<file path="src/rtl/alu_arbiter.sv">
// alu_arbiter: two-port arbiter sharing one external ALU, with credit-limited per-port response FIFOs
module alu_arbiter #(
  parameter int DATA_W    = 32,
  parameter int RSP_DEPTH = 2,
  parameter int ARB_MODE  = 0
) (
  input  logic              clk,
  input  logic              rst,
  input  logic              p0_req_valid,
  output logic              p0_req_ready,
  input  logic [DATA_W-1:0] p0_req_da,
  input  logic [DATA_W-1:0] p0_req_db,
  input  logic [3:0]        p0_req_ctl,
  output logic              p0_rsp_valid,
  input  logic              p0_rsp_ready,
  output logic [DATA_W-1:0] p0_rsp_dc,
  output logic              p0_rsp_zero,
  output logic              p0_rsp_ovf,
  input  logic              p1_req_valid,
  output logic              p1_req_ready,
  input  logic [DATA_W-1:0] p1_req_da,
  input  logic [DATA_W-1:0] p1_req_db,
  input  logic [3:0]        p1_req_ctl,
  output logic              p1_rsp_valid,
  input  logic              p1_rsp_ready,
  output logic [DATA_W-1:0] p1_rsp_dc,
  output logic              p1_rsp_zero,
  output logic              p1_rsp_ovf,
  input  logic              flush0,
  output logic [DATA_W-1:0] alu_da,
  output logic [DATA_W-1:0] alu_db,
  output logic [3:0]        alu_ctl,
  input  logic [DATA_W-1:0] alu_dc,
  input  logic              alu_zero,
  input  logic              alu_ovf
);
  localparam logic [2:0] DEP = 3'(RSP_DEPTH);
  localparam logic [1:0] LST = 2'(RSP_DEPTH - 1);
  logic [1:0] req_v, rsp_r, rsp_v, elig, grant, pop, push, clr, rsp_z, rsp_o;
  logic [1:0][DATA_W-1:0] rsp_dc;
  logic iss_v_q, iss_own_q, last_q;
  logic [DATA_W-1:0] da_q, db_q;
  logic [3:0] ctl_q;
  assign req_v = {p1_req_valid, p0_req_valid};
  assign rsp_r = {p1_rsp_ready, p0_rsp_ready};
  assign clr   = {1'b0, flush0};
  // last_q resets to 1 so port 0 wins the first tie
  assign grant[0] = req_v[0] & elig[0] & (~(req_v[1] & elig[1]) | (ARB_MODE != 0) | last_q);
  assign grant[1] = req_v[1] & elig[1] & ~grant[0];
  always_ff @(posedge clk) begin
    if (rst) begin
      iss_v_q   <= 1'b0;
      iss_own_q <= 1'b0;
      last_q    <= 1'b1;
      da_q      <= '0;
      db_q      <= '0;
      ctl_q     <= '0;
    end else begin
      iss_v_q <= |grant;
      if (|grant) begin
        iss_own_q <= grant[1];
        last_q    <= grant[1];
        da_q      <= grant[1] ? p1_req_da : p0_req_da;
        db_q      <= grant[1] ? p1_req_db : p0_req_db;
        ctl_q     <= grant[1] ? p1_req_ctl : p0_req_ctl;
      end
    end
  end
  for (genvar g = 0; g < 2; g++) begin : g_port
    localparam logic OWN = 1'(g);
    logic [DATA_W+1:0] mem_q [4];
    logic [1:0] rd_q, wr_q;
    logic [2:0] fill_q, cnt_q;
    assign rsp_v[g] = fill_q != 3'd0;
    assign pop[g]   = rsp_v[g] & rsp_r[g];
    assign push[g]  = iss_v_q & (iss_own_q == OWN) & ~clr[g];
    assign elig[g]  = ((cnt_q < DEP) | pop[g]) & ~clr[g] & ~rst;
    assign {rsp_o[g], rsp_z[g], rsp_dc[g]} = rsp_v[g] ? mem_q[rd_q] : '0;
    // cnt_q counts in-flight plus buffered results, so the FIFO cannot overflow
    always_ff @(posedge clk) begin
      if (rst | clr[g]) begin
        rd_q   <= '0;
        wr_q   <= '0;
        fill_q <= '0;
        cnt_q  <= '0;
      end else begin
        if (push[g]) begin
          mem_q[wr_q] <= {alu_ovf, alu_zero, alu_dc};
          wr_q        <= (wr_q == LST) ? 2'd0 : wr_q + 2'd1;
        end
        if (pop[g]) rd_q <= (rd_q == LST) ? 2'd0 : rd_q + 2'd1;
        fill_q <= fill_q + 3'(push[g]) - 3'(pop[g]);
        cnt_q  <= cnt_q + 3'(grant[g]) - 3'(pop[g]);
      end
    end
    a_no_ovf: assert property (@(posedge clk) disable iff (rst) !(push[g] && !pop[g] && fill_q == DEP));
  end
  assign p0_req_ready = grant[0];
  assign p1_req_ready = grant[1];
  assign p0_rsp_valid = rsp_v[0];
  assign p1_rsp_valid = rsp_v[1];
  assign p0_rsp_dc    = rsp_dc[0];
  assign p1_rsp_dc    = rsp_dc[1];
  assign p0_rsp_zero  = rsp_z[0];
  assign p1_rsp_zero  = rsp_z[1];
  assign p0_rsp_ovf   = rsp_o[0];
  assign p1_rsp_ovf   = rsp_o[1];
  assign alu_da       = da_q;
  assign alu_db       = db_q;
  assign alu_ctl      = ctl_q;
endmodule

</file>
<file path="config.mk">
export PLATFORM = ihp-sg13g2
export DESIGN_NAME = alu_arbiter
export DESIGN_NICKNAME = d
export VERILOG_FILES = /design/src/rtl/alu_arbiter.sv
export SDC_FILE = /design/constraint.sdc
export NUM_CORES = 1
export LEC_CHECK = 0
export BUFFER_PORTS_ARGS = -buffer_cell sg13g2_buf_4
export CAP_MARGIN = 20
export CORE_AREA = 18 18 248 251
export DETAILED_ROUTE_END_ITERATION = 10
export DIE_AREA = 0 0 266 269
export PLACE_DENSITY = 0.93
export SYNTH_ARGS = -nofsm -noshare
export SYNTH_HDL_FRONTEND = slang
export SYNTH_SLANG_ARGS = --single-unit
</file>
<file path="constraint.sdc">
create_clock -name clk -period 2.4 [get_ports clk]
set_clock_uncertainty 0.05 [all_clocks]
set_input_delay 0.24 -clock clk [delete_from_list [all_inputs] [get_ports clk]]
set_output_delay 0.24 -clock clk [all_outputs]
set_load 0.02 [all_outputs]
</file>
==> reports/qor.txt, run 1 <==
status = complete, no violations
reg-to-reg startpoint = g_port[1].fill_q[1]$_SDFF_PP0_
WHS = 61.0 ps
maxcap violations = 0
cell with the most instances after synthesis = mux2_1
GR Layer Usage Metal2 = 0.297
PwrDens = 402 nW/um^2
core area = 52,900 um^2
remaining global-route overflow = 0
Most Crowded Layer GR = Metal2
tap cells = 0
fin util = 0.776
R2R Setup Slk = 450 ps
Post-CTS Setup Bufs = 0
vias per cell = 5.75
Pre-antenna DRT Iters = 4
Hold EP = last_q$_SDFFE_PP1P_
crit-path cells = nor3_2, nand2b_1, a221oi_1, buf_4, buf_8, buf_2, buf_4
CP peak stage delay = 420 ps
share of the synthesized area in the top cell type = 0.566
GR Layer Usage Metal3 = 0.187
Arrival @ worst endpoint = 1870 ps
Max clock buf depth = 3
final setup fails = 0
Seq/Total Area, Yosys = 0.566
largest area contributor in the netlist = dfrbpq_1
vias in the first global route = 12,700
synth-to-layout area growth = 29.4%
syn_area_per_cell = 25.7 um^2
H-tree levels = 3
CP top delay family = buffers and inverters
Resized Gates After CTS = 0
final instance area = 41,100 um^2
Cells after Synth = 1,235
yosys warns = 1
die area = 71,600 um^2
Routed WL = 65,400 um
global placement routability congestion = 0.677
post-cts hold buffer count = 0
vias = 11,300
gr usage total = 0.119
first-pass GRT wire length = 98,200 um
final worst-path cycle share = 0.898
RSZ-0062 raised after global routing = false
TritonCTS clock tree = done
Worst Hold Launch = rst
Max VDD drop = 6120 uV
routing usage on Metal4 = 0.00106
fin crit period = 2160 ps
Max Clock Freq = 0.464 GHz
Worst setup EP type = output port
synth cell count leaders = 413 x mux2_1, 367 x dfrbpq_1, 104 x nor2b_1
Die Width = 266 um
total negative slack = 0 ps
largest net degree at the start of global routing = 9
post-route ant nets = 0
most used flip-flop cell after synthesis = dfrbpq_1
FP Rows = 61
initial core utilization = 0.600
wire length per cell = 33.2 um
Rel. slew slack = 0.809
I/O pin count = 317
share of cells above drive strength 1 = 0.200
initial antenna violation count = 0
die height = 269 um
Cell Area, Placed = 38,700 um^2
Crit Reg-Reg Endpoint = alu_da[11]$_SDFFE_PP0P_
Clock transition at path regs = 30 ps
total power = 16.5 mW
Post-route DRC = 0
Most common cell on crit path = buf_4
Crit Path Category = register to output port
clock latency on the worst-skew pair = 330 ps
top cells by area, synth = dfrbpq_1 57%, mux2_1 24%, mux4_1 8.2%
max-fanout violation count = 0
DP HPWL = 51,100 um
Final Max Tran Viols = 0
Final Net Count = 2,147
Root Buffer = buf_8
buffers and inverters on the worst path = 4
CP Max Fanout = 8
#FFs+latches synth = 367
LEAKAGE = 1110 nW
slew at the pin with the worst max-slew slack = 479 ps
Unique masters post-synth = 31
IO buf count = 316
first-iteration detailed-routing DRC count = 568
CP max stage cell = a221oi_1
Critical Path Start Type = register
total CTS buffers = 55
WHS Path Cells = 2
worst r2r path cells = 7
Hold Crit Class = primary input to register
Fin. Hold Viols = 0
TritonCTS Sinks = 367
Critical Path RT = 2110 ps
Antenna diodes = 0
Synth Cell Area = 31,700 um^2
flip-flops by register name (all words and copies together), names as in the netlist, named ones only:
name           cells
alu_ctl            4
alu_da            32
alu_db            32
g_port.cnt_q       6
g_port.fill_q      6
g_port.mem_q     272
g_port.rd_q        4
g_port.wr_q        4
iss_own_q          1
iss_v_q            1
last_q             1
kinds of logic after synthesis:
kind of cell	synth area share
AO/OA/AOI/OAI	0.00800
XOR/XNOR	0.00457
buffers and inverters	0.0417
flip-flops	0.566
multiplexers	0.318
other	0.000229
AND/OR/NAND/NOR	0.0613
power by group:
part	switching, mW	internal (mW)
logic	0.743	1.32
registers	0.280	9.27
clock network	1.74	3.17
total	2.76	13.8
final cells by class:
class	instances	area, um^2
flip-flops and latches	367	18000
fillers	1811	11800
tie cells	367	2660
repair buffers	437	5550
clock inverters	1	5.44
inverters	11	59.9
multi-input cells	731	12400
clock buffers	57	2390
metal layers:
metal,up-vias,routed length (um)
Metal3,204,28400
Metal4,0,1200
Metal1,5840,-
Metal2,5294,35800
Metal5,-,0
cells in the final DEF (no fill, tap or decap), drive strengths merged:
cell | netlist | layout
a21o | 3 | 3
a21oi | 7 | 7
a221oi | 3 | 3
and2 | 37 | 37
and3 | 3 | 3
buf | 125 | 494
dfrbpq | 367 | 367
inv | 11 | 12
mux2 | 413 | 413
mux4 | 68 | 68
nand2 | 14 | 14
nand2b | 9 | 9
nand3 | 4 | 4
nand3b | 2 | 2
nand4 | 2 | 2
nor2 | 20 | 20
nor2b | 104 | 104
nor3 | 10 | 10
o21ai | 12 | 12
or2 | 5 | 5
or3 | 4 | 4
or4 | 1 | 1
tiehi | 1 | 367
xnor2 | 8 | 8
xor2 | 2 | 2
through the flow:
step,setup slack [ps],cells
floorplan,971,1601
global placement,575,1913
detailed placement,481,1913
CTS,246,1971
global route,99.6,1971
finish,244,1971
how the worst max path moves through the flow:
stage | cells after the start | to | startpoint
final | 7 | p1_req_ready | g_port[1].fill_q[1]$_SDFF_PP0_
after global routing | 7 | p1_req_ready | g_port[1].fill_q[1]$_SDFF_PP0_
after CTS | 7 | p1_req_ready | g_port[1].fill_q[1]$_SDFF_PP0_
after detailed placement | 7 | alu_da[11]$_SDFFE_PP0P_ | p1_rsp_ready
after global placement | 8 | alu_db[2]$_SDFFE_PP0P_ | p1_rsp_ready
after floorplan | 10 | alu_db[10]$_SDFFE_PP0P_ | g_port[1].fill_q[1]$_SDFF_PP0_
Note: power is estimated with default switching activity, not from simulation.
==> run 2: changes to the inputs <==
CORE_AREA = 18 18 246 249   (was 18 18 248 251)
CTS_BUF_LIST = sg13g2_buf_2   (was default)
DIE_AREA = 0 0 264 267   (was 0 0 266 269)
PLACE_DENSITY = 0.95   (was 0.93)
==> reports/qor.txt, run 2 (synthesis gave the netlist of run 1 again) <==
share of cells above drive strength 1 = 0.208 (was 0.200)
Arrival @ worst endpoint = 2610 ps (was 1870 ps)
Post-route DRC = 0 (unchanged)
Worst setup EP type = register (was output port)
Die Width = 264 um (was 266 um)
routing usage on Metal4 = 0.0205 (was 0.00106)
final setup fails = 0 (unchanged)
area of the multi-input gates = 12,400 um^2 (about the same)
initial antenna violation count = 1 (was 0)
Worst Hold Launch = g_port[1].rd_q[1]$_SDFFE_PP0P_ (was rst)
Critical Path RT = 2760 ps (was 2110 ps)
Hold Crit Class = register to register (was primary input to register)
post-route ant nets = 0 (unchanged)
Antenna diodes = 0 (unchanged)
most frequent cells in the layout = 413 x mux2_1, 367 x dfrbpq_1, 367 x tiehi (unchanged)
Final Max Tran Viols = 0 (unchanged)
global placement routability congestion = 0.684 (was 0.677)
total CTS buffers = 99 (was 55)
Metal3 WL = 31,400 um (was 28,400 um)
Max clock buf depth = 3 (unchanged)
die area = 70,500 um^2 (was 71,600 um^2)
Crit Reg-Reg Endpoint = alu_ctl[1]$_SDFFE_PP0P_ (was alu_da[11]$_SDFFE_PP0P_)
Metal4 wire len = 7240 um (was 1200 um)
total negative slack = 0 ps (unchanged)
GR Layer Usage Metal2 = 0.391 (was 0.297)
DP HPWL = 51,400 um (was 51,100 um)
die height = 267 um (was 269 um)
first-pass GRT wire length = 119,000 um (was 98,200 um)
wire length per cell = 36.8 um (was 33.2 um)
slew at the pin with the worst max-slew slack = 760 ps (was 479 ps)
PwrDens = 338 nW/um^2 (was 402 nW/um^2)
first-iteration detailed-routing DRC count = 1,128 (was 568)
initial core utilization = 0.615 (was 0.600)
GR Layer Usage Metal3 = 0.203 (was 0.187)
Fin. Hold Viols = 0 (unchanged)
dpl cells = 1,911 (was 1,913)
maxcap violations = 0 (unchanged)
FP Rows = 60 (was 61)
I/O pin count = 317 (unchanged)
Root Buffer = buf_2 (was buf_8)
vias = 13,600 (was 11,300)
largest net degree at the start of global routing = 17 (was 9)
Max Clock Freq = 0.445 GHz (was 0.464 GHz)
Routed WL = 82,500 um (was 65,400 um)
max FFs per register = 272 (unchanged)
total power = 14.5 mW (was 16.5 mW)
Cell Area, Placed = 38,700 um^2 (about the same)
LEAKAGE = 959 nW (was 1110 nW)
WHS Path Cells = 2 (unchanged)
gr usage total = 0.149 (was 0.119)
Max VDD drop = 7780 uV (was 6120 uV)
max-fanout violation count = 1 (was 0)
Rel. slew slack = 0.697 (was 0.809)
status = finished, violations left (was complete, no violations)
Metal2 WL = 43,700 um (was 35,800 um)
fin crit period = 2250 ps (was 2160 ps)
Clock transition at path regs = 80 ps (was 30 ps)
vias in the first global route = 14,200 (was 12,700)
H-tree levels = 4 (was 3)
RSZ-0062 raised after global routing = false (unchanged)
Critical Path Start Type = register (unchanged)
Crit Path Category = register to register (was register to output port)
Pre-antenna DRT Iters = 5 (was 4)
filler cell count = 1,466 (was 1,811)
TritonCTS clock tree = done (unchanged)
CP Max Fanout = 8 (unchanged)
R2R Setup Slk = 150 ps (was 450 ps)
FF/Latch Area = 18,000 um^2 (unchanged)
violated checks = fanout limit
remaining global-route overflow = 0 (unchanged)
synth-to-layout area growth = 35.1% (was 29.4%)
worst r2r path cells = 10 (was 7)
final cell count without fillers = 2,245 (was 1,971)
core area = 51,600 um^2 (was 52,900 um^2)
IO buf count = 316 (unchanged)
tap cells = 0 (unchanged)
clock latency on the worst-skew pair = 540 ps (was 330 ps)
reg-to-reg startpoint = g_port[0].fill_q[1]$_SDFF_PP0_ (was g_port[1].fill_q[1]$_SDFF_PP0_)
Hold EP = g_port[1].rd_q[1]$_SDFFE_PP0P_ (was last_q$_SDFFE_PP1P_)
Most Crowded Layer GR = Metal2 (unchanged)
Final Net Count = 2,369 (was 2,147)
final worst-path cycle share = 0.936 (was 0.898)
final instance area = 42,900 um^2 (was 41,100 um^2)
vias per cell = 6.05 (was 5.75)
TritonCTS Sinks = 367 (unchanged)
most flop-heavy register = g_port.mem_q (unchanged)
most common cell after layout, fill and taps aside = mux2_1 (unchanged)
==> run 2: cell count changes in the layout (fill, tap and decap cells not counted), moves of 2 or more <==
cell,change
dlygate4sd3_1,+176
buf_2,+123
buf_16,-48
inv_1,+38
buf_1,-11
buf_8,-7
inv_2,+2
==> run 2: metrics by stage <==
stage                     hold WS (ps)  setup WS [ps]  utilization
after floorplan                    207            971            -
after global placement             218            621        0.750
after detailed placement           221            452        0.750
after CTS                        0.705           30.1        0.828
after global routing               208           43.8        0.831
final                              239            153        0.831
==> run 2: what timing repair did <==
item                                    4_1_cts  5_1_grt
hold buffers                                168        8
resized for setup                             0        5
setup buffers                                 0        4
hold endpoints to repair                    349        5
endpoints found under the setup margin        0       12
==> run 2: cell type report <==
type,instances,share of cell area
Tie cell,367,0.0621
Timing Repair Buffer,615,0.198
Inverter,11,0.00140
Clock buffer,113,0.0239
Multi-Input combinational cell,731,0.290
Sequential cell,367,0.419
Clock inverter,41,0.00529
==> run 2: worst max-delay path by stage <==
stage                              startpoint                              end  slack (ps)
2_1_floorplan  g_port[1].fill_q[1]$_SDFF_PP0_          alu_db[10]$_SDFFE_PP0P_         970
3_3_place_gp                           flush0  g_port[0].mem_q[3][4]$_DFFE_PP_         620
3_5_place_dp                     p1_rsp_ready          alu_da[25]$_SDFFE_PP0P_         450
4_1_cts        g_port[1].fill_q[1]$_SDFF_PP0_          alu_da[25]$_SDFFE_PP0P_          30
5_1_grt        g_port[0].fill_q[1]$_SDFF_PP0_                     p0_req_ready          40
6_report       g_port[0].fill_q[1]$_SDFF_PP0_          alu_ctl[1]$_SDFFE_PP0P_         150
==> run 2: report_power, final <==
group | internal, mW | switching (mW)
clock network | 0.972 | 1.62
logic | 1.52 | 0.887
registers | 9.19 | 0.303
total | 11.7 | 2.81
==> run 2: routing by layer <==
layer	part of all wire	vias to the layer above
Metal5	0.0012	-
Metal4	0.088	15
Metal3	0.38	645
Metal2	0.53	6606
Metal1	-	6311
==> run 2: worst max-delay path, cell delays in order, from the launching register on <==
cell and delay, ps:
dfrbpq_1 250, nor3_2 140, o21ai_1 140, a221oi_1 220, buf_4 180, buf_4 140
buf_8 90, buf_2 160, mux2_1 210, dlygate4sd3_1 400, mux2_1 130
